==> config.mk <==
export PLATFORM = asap7
export DESIGN_NAME = quad_gen
export DESIGN_NICKNAME = d
export VERILOG_FILES = /design/src/rtl/quad_pkg.sv /design/src/rtl/quad_step_timer.sv /design/src/rtl/quad_gen.sv
export SDC_FILE = /design/constraint.sdc
export NUM_CORES = 1
export LEC_CHECK = 0
export ABC_AREA = 0
export BUFFER_PORTS_ARGS = -buffer_cell BUFx4_ASAP7_75t_R
export CELL_PAD_IN_SITES_DETAIL_PLACEMENT = 1
export CELL_PAD_IN_SITES_GLOBAL_PLACEMENT = 2
export CORE_ASPECT_RATIO = 2
export CORE_MARGIN = 0.75
export CORE_UTILIZATION = 41
export CORNER = TC
export DETAILED_ROUTE_END_ITERATION = 10
export HOLD_SLACK_MARGIN = 3.0
export PLACE_DENSITY = 0.92
export SLEW_MARGIN = 15
export SYNTH_ARGS = -nofsm -noshare
export SYNTH_HDL_FRONTEND = slang
export SYNTH_SLANG_ARGS = --single-unit
==> constraint.sdc <==
# times in ps, capacitances in fF
create_clock -name clk -period 420 [get_ports clk]
set_input_delay 84 -clock clk [delete_from_list [all_inputs] [get_ports clk]]
set_output_delay 84 -clock clk [all_outputs]
set_load 2 [all_outputs]
==> src/rtl/quad_pkg.sv <==
// Shared quadrature definitions so the generator and the decoder agree on
// widths, FSM states and the phase-to-(A,B) encoding.
package quad_pkg;

   localparam int unsigned QuadCntW = 16;
   localparam int unsigned QuadDivW = 16;

   typedef enum logic [1:0] {
      StIdle   = 2'd0,
      StRun    = 2'd1,
      StFinish = 2'd2
   } quad_state_e;

   // {A,B} per phase; stepping the phase by one toggles exactly one channel.
   localparam logic [1:0] QuadAbPh0 = 2'b00;
   localparam logic [1:0] QuadAbPh1 = 2'b10;
   localparam logic [1:0] QuadAbPh2 = 2'b11;
   localparam logic [1:0] QuadAbPh3 = 2'b01;

   function automatic logic [1:0] phase_to_ab(input logic [1:0] phase);
      logic [1:0] ab;
      unique case (phase)
         2'd0:    ab = QuadAbPh0;
         2'd1:    ab = QuadAbPh1;
         2'd2:    ab = QuadAbPh2;
         default: ab = QuadAbPh3;
      endcase
      return ab;
   endfunction

endpackage

==> src/rtl/quad_step_timer.sv <==
// Edge-rate divider: counts 1..period while enabled, restarting at 1 on start_i
// or after reaching period; tc_o requests an edge.
module quad_step_timer
   import quad_pkg::*;
#(
   parameter int unsigned DIV_W = QuadDivW
) (
   input  logic             clk,
   input  logic             rst_n,
   input  logic             start_i,
   input  logic             en_i,
   input  logic [DIV_W-1:0] period_i,
   output logic             tc_o
);

   logic [DIV_W-1:0] cnt_d, cnt_q;

   always_comb begin
      cnt_d = cnt_q;
      if (start_i) begin
         cnt_d = DIV_W'(1);
      end else if (en_i) begin
         cnt_d = (cnt_q >= period_i) ? DIV_W'(1) : cnt_q + DIV_W'(1);
      end
   end

   always_ff @(posedge clk or negedge rst_n) begin
      if (!rst_n) begin
         cnt_q <= '0;
      end else begin
         cnt_q <= cnt_d;
      end
   end

   // Fires one cycle early: the registered edge then lands as the count reaches period.
   assign tc_o = en_i && (cnt_q == period_i - DIV_W'(1));

endmodule

==> src/rtl/quad_gen.sv <==
// Quadrature stimulus generator: turns signed step commands into A/B edges at a
// programmable rate and tracks position. Define QUAD_GEN_INDEX_EN for the index output.
module quad_gen
   import quad_pkg::*;
#(
   parameter int unsigned CNT_W      = QuadCntW,
   parameter int unsigned DIV_W      = QuadDivW,
   parameter int unsigned MIN_PERIOD = 2
`ifdef QUAD_GEN_INDEX_EN
   ,
   parameter int unsigned IDX_PERIOD = 1024
`endif
) (
   input  logic             clk,
   input  logic             rst_n,
   input  logic             cmd_valid_i,
   output logic             cmd_ready_o,
   input  logic [CNT_W-1:0] cmd_steps_i,
   input  logic [DIV_W-1:0] cmd_period_i,
   input  logic             abort_i,
   input  logic             pos_clr_i,
   output logic             quad_a_o,
   output logic             quad_b_o,
   output logic             busy_o,
   output logic             done_o,
   output logic [CNT_W-1:0] position_o
`ifdef QUAD_GEN_INDEX_EN
   ,
   output logic             index_o
`endif
);

   quad_state_e      state_q, state_d;
   logic [CNT_W-1:0] rem_q, rem_d;
   logic [CNT_W-1:0] pos_q, pos_d;
   logic [DIV_W-1:0] per_q, per_d;
   logic             dir_q, dir_d;
   logic [1:0]       phase_q, phase_d;
   logic [1:0]       ab_q;
   logic [CNT_W-1:0] steps_abs;
   logic             steps_zero;
   logic             accept;
   logic             tick;
   logic             edge_en;

   // Unsigned magnitude: the most negative command maps to 2^(CNT_W-1).
   assign steps_abs  = cmd_steps_i[CNT_W-1] ? (~cmd_steps_i + CNT_W'(1)) : cmd_steps_i;
   assign steps_zero = (cmd_steps_i == '0);
   assign accept     = cmd_valid_i && cmd_ready_o;

   always_ff @(posedge clk or negedge rst_n) begin
      if (!rst_n) begin
         state_q <= StIdle;
      end else begin
         state_q <= state_d;
      end
   end

   always_comb begin
      state_d = state_q;
      unique case (state_q)
         StIdle: begin
            if (accept) state_d = steps_zero ? StFinish : StRun;
         end
         StRun: begin
            if (abort_i || (rem_q == '0)) state_d = StFinish;
         end
         StFinish: begin
            if (accept) state_d = steps_zero ? StFinish : StRun;
            else        state_d = StIdle;
         end
         default: state_d = StIdle;
      endcase
   end

   always_comb begin
      cmd_ready_o = (state_q != StRun);
      busy_o      = (state_q == StRun);
      done_o      = (state_q == StFinish);
   end

   quad_step_timer #(
      .DIV_W (DIV_W)
   ) u_timer (
      .clk      (clk),
      .rst_n    (rst_n),
      .start_i  (accept),
      .en_i     (busy_o),
      .period_i (per_q),
      .tc_o     (tick)
   );

   assign edge_en = busy_o && tick && !abort_i && (rem_q != '0);

   always_comb begin
      rem_d   = rem_q;
      dir_d   = dir_q;
      per_d   = per_q;
      phase_d = phase_q;
      pos_d   = pos_q;
      if (accept) begin
         rem_d = steps_abs;
         dir_d = cmd_steps_i[CNT_W-1];
         per_d = (cmd_period_i < DIV_W'(MIN_PERIOD)) ? DIV_W'(MIN_PERIOD) : cmd_period_i;
      end
      if (edge_en) begin
         rem_d   = rem_q - CNT_W'(1);
         phase_d = dir_q ? (phase_q - 2'd1) : (phase_q + 2'd1);
         pos_d   = dir_q ? (pos_q - CNT_W'(1)) : (pos_q + CNT_W'(1));
      end
      if (pos_clr_i) pos_d = '0;
   end

   always_ff @(posedge clk or negedge rst_n) begin
      if (!rst_n) begin
         rem_q   <= '0;
         dir_q   <= 1'b0;
         per_q   <= DIV_W'(MIN_PERIOD);
         phase_q <= 2'd0;
         pos_q   <= '0;
         ab_q    <= QuadAbPh0;
      end else begin
         rem_q   <= rem_d;
         dir_q   <= dir_d;
         per_q   <= per_d;
         phase_q <= phase_d;
         pos_q   <= pos_d;
         ab_q    <= phase_to_ab(phase_d);
      end
   end

   assign quad_a_o   = ab_q[1];
   assign quad_b_o   = ab_q[0];
   assign position_o = pos_q;

`ifdef QUAD_GEN_INDEX_EN
   localparam int unsigned IdxW = $clog2(IDX_PERIOD);

   logic index_q;

   always_ff @(posedge clk or negedge rst_n) begin
      if (!rst_n) begin
         index_q <= 1'b0;
      end else begin
         index_q <= (pos_d[IdxW-1:0] == '0);
      end
   end

   assign index_o = index_q;
`endif

endmodule

After elaboration in Yosys (flattened, before gate mapping)
Cells that the tools add are included.

storage, ports and cells
  output and inout port bits = 21
  input port bits = 37
  register bits = 71
  word-level logic and storage cells = 61

operators by class
  $add $sub $neg = 8
  equality and inequality tests = 8
  bitwise logic cells = 1
  mux-type cells = 18
  reductions and logical operators = 16
  order comparisons = 2

operators with widths
  cell                   number
  $mux 16                10
  $add 16x1->16 const B  3
  $sub 16x1->16 const B  3
  $logic_not 16->1       2
  $eq 16x16->1           1
  $ge 16x16->1           1
  $lt 16x2->1 const B    1
  $not 16->16            1
  $reduce_bool 16->1     1
  $mux 2                 6
  $pmux 2 s3             2
  $reduce_bool 2->1      3
  $logic_and 1x1->1      5
  $eq 2x1->1 const B     2
  $eq 2x2->1 const B     2
  $logic_not 2->1        2
  $ne 2x1->1 const B     2
  $add 2x1->2 const B    1
  $ne 2x2->1 const B     1
  $reduce_and 2->1       1
  $sub 2x1->2 const B    1
  $logic_not 1->1        1
  $logic_or 1x1->1       1

Longest topological paths before layout
Gate-level depths: netlist (run 1).

  depth after elaboration = 9
  depth in mapped cells = 10
  mapped depth without buffers = 8

Cells and area by module
From an unflattened synthesis (run 1), not the netlist that was laid out.

unflattened totals
  cells, all modules = 629
  area total of the unflattened synthesis = 81.546 um2

modules (own cells, without submodules)
  module           area an instance (um2)  seq. area each (um2)  instances  cells an instance
  quad_gen         55.273                  20.470                1          411
  quad_step_timer  26.273                  6.065                 1          218

Worst setup path after synthesis (run 1)
OpenSTA, ideal clock, no wires.

  kind = flip-flop to flip-flop
  start = register per_q[10]
  end = register pos_q[15] (netlist: position_o[15])
  period minus slack after synthesis = 392.4 ps
  library setup time = 19.8 ps
  data arrival time = 372.6 ps
  path buffers = 2
  stages on the path, launching flop included = 10
  slack = 27.6 ps
  path through = DFFASRHQNx1 -> AND3x1 -> AND5x1 -> XNOR2x2 -> OR5x1 -> OR5x1 -> BUFx6f -> BUFx4f -> OAI21x1 -> AND3x2

on the way
  cells in the longest elaborated chain, start to end = 7

ends and longest elaborated chain
  what                                RTL line               source
  start: declaration                  quad_gen.sv:36         logic [DIV_W-1:0] per_q, per_d;
  start signal: assignment            quad_gen.sv:118        per_q <= DIV_W'(MIN_PERIOD);
  start signal: assignment            quad_gen.sv:125        per_q <= per_d;
  $sub 16x1->16                       quad_step_timer.sv:36  assign tc_o = en_i && (cnt_q == period_i - DIV_W'(1));
  $eq 16x16->1                        quad_step_timer.sv:36
  $logic_and 1x1->1                   quad_step_timer.sv:36
  $logic_and 1x1->1 (3 in series)     quad_gen.sv:93         assign edge_en = busy_o && tick && !abort_i && (rem_q != '0);
  $reduce_bool 2->1 (no source line)  -
  end signal: assignment              quad_gen.sv:127        pos_q <= pos_d;
  end: declaration                    quad_gen.sv:35         logic [CNT_W-1:0] pos_q, pos_d;

Every way passes these cells.
A chain may end at the register's enable or synchronous reset.

Worst setup path after layout (run 1)
  start = register per_q[1]
  end = register rem_q[2]

on the way
  cells in the longest elaborated chain, start to end = 7
  elaborated cells on any way between the ends = 8
  those cells by class = add/sub: 1; eq/ne: 1; mux: 1; reduce/logical: 5

ends and longest elaborated chain
  what                                          RTL line               source
  $sub 16x1->16 (*)                             quad_step_timer.sv:36
  $eq 16x16->1 (*)                              quad_step_timer.sv:36
  $logic_and 1x1->1 (*)                         quad_step_timer.sv:36
  $logic_and 1x1->1 (*) (3 in series)           quad_gen.sv:93
  $mux 16 or $reduce_bool 2->1 (tied branches)  -
  end signal: assignment                        quad_gen.sv:123        rem_q <= rem_d;
  end: declaration                              quad_gen.sv:34         logic [CNT_W-1:0] rem_q, rem_d;

Mark *: on every way between the ends. The rest lies on a longest branch, timed or not.

==> results.json, run 1 <==
{
  "status": "complete, no violations",
  "yosysMostFrequentCell": "DFFASRHQNx1",
  "synth_top_flop_cell": "DFFASRHQNx1",
  "syn_inst": 632,
  "area_growth_pct": 17.2,
  "vias": 6377,
  "numPortBuffers": 57,
  "ys_warn_count": 1,
  "route.detailed.drc": 0,
  "seq_area_sq_um": 26.5,
  "hpwlAfterDp_um": 1630,
  "total_power_w": 0.000785,
  "initialDrtViolationCount": 116,
  "n_fill_cell": 1368,
  "post_cts_resized": 0,
  "cts_tree": "done",
  "via_per_inst": 6.98,
  "relSlewSlack_pct": 41.8,
  "r2r-start": "per_q[1]$_DFFE_PN1P_",
  "synth_top_area_share_pct": 31.5,
  "grt_usage_pct": 10.2,
  "clockRootBuffer": "BUFx4",
  "period_needed_ps": 405,
  "wl_per_cell_um": 2.28,
  "num_antenna_cells": 0,
  "clkTransAtPathRegs_ps": 23,
  "fp.dieW_um": 11.6,
  "hold_class": "in2reg",
  "maxCapViolCount": 0,
  "setup_viol": 0,
  "die_h_um": 21.8,
  "htreeDepth": 3,
  "grt_max_degree": 71,
  "synth.avg_cell_area_sq_um": 0.133,
  "cp-startpoint": "per_q[1]$_DFFE_PN1P_",
  "yosys-top-cells-area": "DFFASRHQNx1 32%, XNOR2x2 7.8%, AND3x1 4.7%",
  "finalSetupTns_ps": 0,
  "whs_ps": 44.8,
  "cts_buffers": 9,
  "coreArea_sq_um": 202,
  "p_leak_nw": 74.9,
  "crit_required_ps": 479,
  "yosys.area.top_type": "DFFASRHQNx1",
  "rows": 74,
  "grt_pass1_vias": 6528,
  "power_per_cell_area_nw_per_um2": 7950,
  "ys_ff_latch": 70,
  "postCtsHoldBufs": 0,
  "grt_pass1_wl_um": 3250,
  "ant_nets": 0,
  "worst-setup-path-type": "reg2reg",
  "clkSinkCount": 70,
  "rsz0062_at_grt": "no",
  "max_freq_mhz": 2470,
  "drt_first_pass_iters": 4,
  "syn_area_sq_um": 84.2,
  "wl_um": 2080,
  "fin_area_sq_um": 98.7,
  "clock_path_buffers": 2,
  "finalHoldViolCount": 0,
  "io_pins": 58,
  "min_from": "cmd_period_i[14]",
  "finalClockSkew_ps": 4.49,
  "cts_setup_buffers": 0,
  "path_max_fanout": 24,
  "ys_seq_area_share_pct": 31.5,
  "fin_nets": 799,
  "place_area_sq_um": 96.8,
  "drive_gt1_share_pct": 35.5,
  "synth_common_cells": "70 x DFFASRHQNx1, 65 x INVx1, 45 x AND3x1",
  "timing.final.crit_share_pct": 96.5,
  "crit_path_end_kind": "flop",
  "gp_congestion": 0.569,
  "globalRouteOverflowTotal": 0,
  "start_util_pct": 41.7,
  "synth.distinct_cells": 48,
  "fin_ws_ps": 14.8,
  "dieArea_sq_um": 253,
  "arrival_ps": 464,
  "insertion_delay_ps": 67,
  "tightest_slew_ps": 186,
  "slew_viol_final": 0,
  "async_reset_ff_share_pct": 100,
  "multi_input_area_sq_um": 51.3,
  "pre_cts_ws_ps": 20.5,
  "ir_drop_uv": 2840,
  "startpoint_type": "flop"
}
## worst max-delay path: stages (launching register included)
cell	delay (ps)
DFFASRHQNx1	86
AND5x2	60
AND5x1	49
XNOR2x1	17
OR3x1	31
OR5x1	50
BUFx6f	33
AND2x4	33
AO221x1	34
## registers in the layout (all words and copies together) (netlist names)
name and count:
ab_q 2, dir_q 1, per_q 16, phase_q 1, position_o 16, rem_q 16, state_q 2, u_timer.cnt_q 16
## final cells by class
| cell class | count | share of cell area (%) |
|---|---|---|
| Tap cell | 148 | 4.37 |
| Tie cell | 70 | 3.10 |
| Sequential cell | 70 | 26.9 |
| Multi-Input combinational cell | 456 | 52.0 |
| Inverter | 66 | 2.94 |
| Clock buffer | 15 | 1.88 |
| Clock inverter | 1 | 0.0886 |
| Timing Repair Buffer | 88 | 8.76 |
## metrics by stage
stage	std cells	util [%]
detailed placement	898	48.0
global placement	898	48.0
finish	914	48.9
floorplan	701	-
global route	914	48.9
CTS	914	48.9
## cell usage in the layout (no fill, tap or decap), drive strengths merged, types with 2 or more instances in the layout
| cell type | count |
|---|---|
| AND2 | 44 |
| AND3 | 46 |
| AND4 | 26 |
| AND5 | 13 |
| AO21 | 34 |
| AO22 | 7 |
| AO221 | 7 |
| AO32 | 5 |
| AOI21 | 11 |
| AOI211 | 13 |
| AOI22 | 3 |
| BUF | 103 |
| DFFASRHQN | 70 |
| INV | 67 |
| MAJ | 4 |
| NAND2 | 30 |
| NAND3 | 2 |
| NOR2 | 21 |
| NOR3 | 3 |
| OA21 | 23 |
| OA211 | 13 |
| OA31 | 2 |
| OAI21 | 10 |
| OAI22 | 2 |
| OR2 | 20 |
| OR3 | 27 |
| OR4 | 15 |
| OR5 | 13 |
| TIEHI | 70 |
| XNOR2 | 45 |
| XOR2 | 11 |
## cell families after synthesis
logic type | share of synthesized area [%]
and+or+nand+nor | 30.1
AOI/OAI and AO/OA | 19.3
buffers and inverters | 7.48
DFF | 31.5
xor gates and xnor gates | 10.8
adders and majority gates | 0.866
other | 0.0520
## worst paths after layout
check	cells after the start	slack [ps]	end
setup / recovery	8	15	rem_q[2]$_DFFE_PN0P_
hold / removal	2	45	per_q[14]$_DFFE_PN0P_
setup reg to reg	8	15	rem_q[2]$_DFFE_PN0P_
hold reg to reg	2	72	rem_q[15]$_DFFE_PN0P_
max in group asynchronous	1	288	per_q[1]$_DFFE_PN1P_
min in group asynchronous	1	48	position_o[8]$_DFFE_PN0P_
## power by group
part           switching, W  internal [W]  total [W]
Combinational      0.000187      0.000192   0.000380
Clock             0.0000729     0.0000818   0.000155
Sequential        0.0000530      0.000198   0.000251
## routing by layer
layer	up-vias	wire length [um]	GRT usage, %
M1	2421	-	-
M2	3643	579	15.8
M3	254	1340	27.0
M4	59	95	1.92
M5	0	69	3.20
M6	0	0	0
M7	-	0	0
Note: power is estimated with default switching activity, not from simulation.
==> run 2, diff against run 1 <==
CORE_UTILIZATION = 40   (was 41)
PLACE_DENSITY = 0.91   (was 0.92)
SYNTH_HIERARCHICAL = 1   (was not set)
SYNTH_MINIMUM_KEEP_SIZE = 0   (was not set)
==> results.json, run 2 <==
{
  "coreArea_sq_um": 201,
  "clockPowerShare_pct": 18.8,
  "fin_cells": 969,
  "grt_pass1_vias": 6667,
  "synth.avg_cell_area_sq_um": 0.130,
  "syn_inst": 629,
  "crit_top_cell": "AND5x1",
  "insertion_delay_ps": 65,
  "status": "complete, but fails checks",
  "ys_ff_latch": 70,
  "fp.dieW_um": 11.6,
  "place_area_sq_um": 98.4,
  "slew_viol_final": 0,
  "cpPeakStageDelay_ps": 66,
  "combPwrFrac_pct": 51.0,
  "fin_area_sq_um": 103,
  "pre_cts_ws_ps": -111,
  "startpoint_type": "flop",
  "setup_viol": 35,
  "area_growth_pct": 26.3,
  "clkSinkCount": 70,
  "cts_buffers": 9,
  "seqPwrFrac_pct": 30.2,
  "seq_area_sq_um": 26.5,
  "gp_congestion": 0.551,
  "relSlewSlack_pct": 37.1,
  "m2_usage_pct": 17.4,
  "drt_first_pass_iters": 4,
  "path_cells": "INVx1 > OR4x1 > OR3x1 > XOR2x2 > AND5x1 > AND5x1 > OA211x2 > INVx2 > OR4x1 > AO21x2 > NOR3x1 > AND5x1 > OA211x2 > AO21x1",
  "maxCapViolCount": 0,
  "crit_required_ps": 467,
  "crit_family": "simple AND/OR/NAND/NOR gates",
  "final_common_cell": "INVx1",
  "die_h_um": 21.7,
  "cts_tree": "done",
  "ys_seq_area_share_pct": 32.5,
  "finalClockSkew_ps": 5.10,
  "io_pins": 58,
  "busiest_layer": "M3",
  "num_antenna_cells": 0,
  "clockRootBuffer": "BUFx4",
  "rows": 74,
  "globalRouteOverflowTotal": 0,
  "synth_common_cells": "82 x INVx1, 70 x DFFASRHQNx1, 56 x AND2x2",
  "numPortBuffers": 57,
  "dieArea_sq_um": 252,
  "htreeDepth": 3,
  "syn_area_sq_um": 81.5,
  "p_leak_nw": 90.4,
  "start_util_pct": 40.6,
  "via_per_inst": 6.72,
  "synth_top_area_share_pct": 32.5,
  "clkTransAtPathRegs_ps": 25,
  "ir_drop_uv": 2990,
  "whs_ps": 42.0,
  "max_freq_mhz": 1930,
  "rsz0062_at_grt": "yes",
  "grt_pass1_wl_um": 3280,
  "finalHoldViolCount": 0,
  "crit_path_end_kind": "flop",
  "initialDrtViolationCount": 102,
  "multi_input_area_sq_um": 48.6,
  "wl_per_cell_um": 2.17,
  "synth_top_flop_cell": "DFFASRHQNx1",
  "wl_um": 2100,
  "worst-setup-path-type": "reg2reg",
  "hpwlAfterDp_um": 1610,
  "hold_class": "in2async",
  "yosys-top-cells-area": "DFFASRHQNx1 33%, XNOR2x2 6.9%, AND2x2 6.0%",
  "vias": 6510,
  "period_needed_ps": 518,
  "route.detailed.drc": 0,
  "yosysMostFrequentCell": "INVx1",
  "placedCellCount": 937,
  "gr-usage-m3_pct": 26.7,
  "drive_gt1_share_pct": 42.1,
  "ant_nets": 0,
  "fin_ws_ps": -97.5,
  "async_reset_ff_share_pct": 100,
  "clock_path_buffers": 2,
  "layout_common_cells": "81 x INVx1, 70 x DFFASRHQNx1, 70 x TIEHIx1, 70 x BUFx3, 67 x BUFx4",
  "switchingPower_w": 0.000295,
  "grt_max_degree": 71,
  "violations": "negative setup slack",
  "arrival_ps": 565,
  "synth.distinct_cells": 44,
  "yosys.area.top_type": "DFFASRHQNx1",
  "power_per_cell_area_nw_per_um2": 7410,
  "grt_usage_pct": 10.1,
  "timing.final.crit_share_pct": 123,
  "cp_slowest_cell": "DFFASRHQNx1",
  "fin_nets": 855,
  "tightest_slew_ps": 201,
  "grt_use_m4_pct": 1.19,
  "swShare_pct": 38.7,
  "critical_path_buf_inv_count": 2,
  "n_fill_cell": 1422,
  "path_max_fanout": 5,
  "ys_warn_count": 33,
  "finalSetupTns_ps": -2763,
  "p_int_w": 0.000468
}
## run 2: changes by cell type after synthesis, sizes merged, moves of 6 or more
| cell | change |
|---|---|
| OR4 | +7 |
| AND2 | +12 |
| AOI211 | -12 |
| OA211 | +7 |
| INV | +16 |
| OAI21 | +12 |
| XNOR2 | -9 |
| AND3 | -30 |
| OA21 | -10 |
| AO21 | +15 |
| NAND2 | -8 |
| OR3 | +6 |
| AND4 | -14 |
## run 2: area by class of cell
type / instances / share of cell area [%]
Inverter: 82 / 3.50
Clock buffer: 13 / 1.50
Multi-Input combinational cell: 438 / 47.2
Clock inverter: 2 / 0.170
Tap cell: 148 / 4.19
Sequential cell: 70 / 25.8
Tie cell: 70 / 2.97
Timing Repair Buffer: 146 / 14.7
## run 2: metal layers
layer | wire length, um | up-vias
M4 | 94 | 38
M5 | 49 | 0
M1 | - | 2496
M2 | 643 | 3734
M6 | 0 | 0
M3 | 1310 | 242
M7 | 0 | -
## run 2: logic make-up after synthesis
family          count (synthesis)  synth area share (%)
simple gates                  228                  26.5
compound gates                155                  22.2
buf+inv                       119                  7.96
flops                          70                  32.5
xor+xnor                       50                  9.85
fa+ha+maj                       5                 0.894
other cells                     2                 0.107
## run 2: final timing paths
kind	from	to	slack, ps	cells past startpoint
max	per_q[1]$_DFFE_PN1P_	position_o[14]$_DFFE_PN0P_	-98	14
min	rst_n	u_timer/cnt_q[0]$_DFFE_PN0P_	42	1
max reg2reg	per_q[1]$_DFFE_PN1P_	position_o[14]$_DFFE_PN0P_	-98	14
min reg2reg	rem_q[15]$_DFFE_PN0P_	rem_q[15]$_DFFE_PN0P_	63	1
max in group asynchronous	rst_n	per_q[1]$_DFFE_PN1P_	284	1
min in group clk	cmd_period_i[7]	per_q[7]$_DFFE_PN0P_	47	2
## run 2: worst reg2reg max path, stage by stage (launching register included)
cell	delay, ps
DFFASRHQNx1	66
INVx1	18
OR4x1	49
OR3x1	36
XOR2x2	34
AND5x1	36
AND5x1	36
OA211x2	29
INVx2	7
OR4x1	41
AO21x2	42
NOR3x1	19
AND5x1	42
OA211x2	29
AO21x1	16
## run 2: what timing repair did
item / CTS / global route
pin swaps: 17 / 11
endpoints found under the setup margin: 35 / 35
gates resized for setup: 19 / 9
cloned: 2 / 2
setup buffers: 11 / 3
endpoints found under the hold margin: 0 / 0
hold buffers: 0 / 0
## run 2: through the flow
| stage | utilization, % | power (W) |
|---|---|---|
| 6_report | 51.3 | 0.000763 |
| 5_1_grt | 51.3 | 0.000787 |
| 4_1_cts | 50.8 | 0.000761 |
| 3_5_place_dp | 49.0 | 0.000612 |
| 3_3_place_gp | 49.0 | 0.000603 |
| 2_1_floorplan | - | 0.000507 |
## run 2: power groups by stage
stage               Sequential (W)  Combinational (W)  Clock, W
floorplan                 0.000233           0.000274         0
global placement          0.000233           0.000370         0
detailed placement        0.000235           0.000377         0
CTS                       0.000230           0.000386  0.000145
global route              0.000233           0.000405  0.000149
finish                    0.000231           0.000389  0.000143
==> run 3, diff against run 2 <==
MAX_ROUTING_LAYER = M5   (was not set)
TNS_END_PERCENT = 5   (was not set)
==> results.json, run 3 (synthesized netlist as in run 2, its figures left out) <==
{
  "clkTransAtPathRegs_ps": 24,
  "worst-setup-path-type": "reg2reg",
  "status": "complete, but fails checks",
  "setup_viol": 35,
  "grt_pass1_wl_um": 3200,
  "period_needed_ps": 516,
  "relSlewSlack_pct": 36.2,
  "grt_pass1_vias": 6617,
  "slew_viol_final": 0,
  "timing.final.crit_share_pct": 123,
  "rsz0062_at_grt": "yes",
  "p_leak_nw": 86.0,
  "finalClockSkew_ps": 5.17,
  "wl_per_cell_um": 2.09,
  "io_pins": 58,
  "fin_ws_ps": -96.1,
  "num_antenna_cells": 0,
  "ant_nets": 0,
  "vias": 6331,
  "worstReg2RegEnd": "position_o[3]$_DFFE_PN0P_",
  "coreArea_sq_um": 201,
  "die_h_um": 21.7,
  "htreeDepth": 3,
  "maxCapViolCount": 0,
  "clkSinkCount": 70,
  "grt_max_degree": 71,
  "finalHoldViolCount": 0,
  "insertion_delay_ps": 68,
  "tightest_slew_ps": 204,
  "cts_buffers": 9,
  "rows": 74,
  "final_common_cell": "INVx1",
  "path_max_fanout": 9,
  "grt_usage_pct": 13.0,
  "whs_ps": 40.4,
  "max_freq_mhz": 1940,
  "area_growth_pct": 24.3,
  "via_per_inst": 6.57,
  "initialDrtViolationCount": 86,
  "reg2regPathDepth": 15,
  "fin_nets": 848,
  "dieArea_sq_um": 252,
  "drt_first_pass_iters": 4,
  "hold_class": "in2async",
  "hpwlAfterDp_um": 1600,
  "arrival_ps": 565,
  "route.detailed.drc": 0,
  "startpoint_type": "flop",
  "globalRouteOverflowTotal": 0,
  "crit_required_ps": 469,
  "ir_drop_uv": 2500,
  "start_util_pct": 40.6,
  "wl_um": 2020,
  "violations": "negative setup slack",
  "cts_tree": "done",
  "r2r_slack_ps": -96,
  "r2r-start": "per_q[1]$_DFFE_PN1P_",
  "fp.dieW_um": 11.6,
  "numPortBuffers": 57,
  "clockRootBuffer": "BUFx4",
  "drive_gt1_share_pct": 41.7,
  "gp_congestion": 0.632,
  "layout_common_cells": "81 x INVx1, 74 x BUFx3, 70 x DFFASRHQNx1, 70 x TIEHIx1, 66 x BUFx4",
  "finalSetupTns_ps": -2824,
  "crit_path_end_kind": "flop",
  "power_per_cell_area_nw_per_um2": 7440,
  "clock_path_buffers": 2
}
[run 3: cell count changes in the layout (fill, tap and decap cells not counted), sizes merged]
| cell | delta |
|---|---|
| BUF | -8 |
| INV | +2 |
[run 3: worst max-delay path: stages, from the launching register on]
cell,delay (ps)
DFFASRHQNx1,63
INVx1,15
OR4x1,42
BUFx3,27
OR4x1,51
AOI21x1,18
OR3x1,18
AND5x1,37
OA211x2,29
INVx2,7
OR4x1,43
AO21x2,42
BUFx6f,28
AO21x1,25
XNOR2x2,28
AND2x2,19
[run 3: per-stage QoR]
stage	util (%)	worst slack (ps)	cells	instance area (sq um)	total power, W
2_1_floorplan	-	-106	697	85.0	0.000507
3_3_place_gp	49.2	-89.5	942	98.8	0.000600
3_5_place_dp	49.2	-98.9	942	98.8	0.000610
4_1_cts	50.5	-91.9	963	101	0.000755
5_1_grt	50.5	-105	963	101	0.000781
6_report	50.5	-96.1	963	101	0.000754
[run 3: worst max-delay path by stage]
| stage | start | endpoint | slack [ps] | cells past startpoint |
|---|---|---|---|---|
| after floorplan | per_q[1]$_DFFE_PN1P_ | position_o[14]$_DFFE_PN0P_ | -106 | 16 |
| after global placement | per_q[1]$_DFFE_PN1P_ | position_o[4]$_DFFE_PN0P_ | -89 | 15 |
| after detailed placement | per_q[1]$_DFFE_PN1P_ | position_o[7]$_DFFE_PN0P_ | -99 | 15 |
| after CTS | per_q[1]$_DFFE_PN1P_ | position_o[14]$_DFFE_PN0P_ | -92 | 15 |
| after global routing | per_q[1]$_DFFE_PN1P_ | position_o[14]$_DFFE_PN0P_ | -105 | 15 |
| final | per_q[1]$_DFFE_PN1P_ | position_o[3]$_DFFE_PN0P_ | -96 | 15 |
[run 3: cell type report]
| cell class | instances | area, sq um |
|---|---|---|
| fillers | 1420 | 99.3 |
| multi-input cells | 438 | 48.6 |
| flip-flops and latches | 70 | 26.5 |
| repair buffers | 139 | 13.5 |
| well taps | 148 | 4.32 |
| inverters | 82 | 3.60 |
| tie cells | 70 | 3.06 |
| clock buffers | 12 | 1.37 |
| clock inverters | 4 | 0.350 |
[run 3: power by group]
group | leakage [nW] | switching (W) | internal [W]
Clock | 2.10 | 0.0000785 | 0.0000635
Combinational | 72.7 | 0.000185 | 0.000196
Sequential | 11.2 | 0.0000322 | 0.000199
Total | 86.0 | 0.000295 | 0.000458
[run 3: what timing repair did]
action,4_1_cts,5_1_grt
endpoints found under the setup margin,35,35
setup buffers,5,0
gates resized for setup,9,1
hold buffers,0,0
pin swaps,7,1
[run 3: per-layer routing]
metal  routed length (um)  vias up  track usage (%)
M1                      -     2484                -
M6                      0        0                -
M5                     44        0             2.55
M2                    611     3578             16.6
M3                   1270      226             26.1
M4                     92       43             1.98
M7                      0        -                -
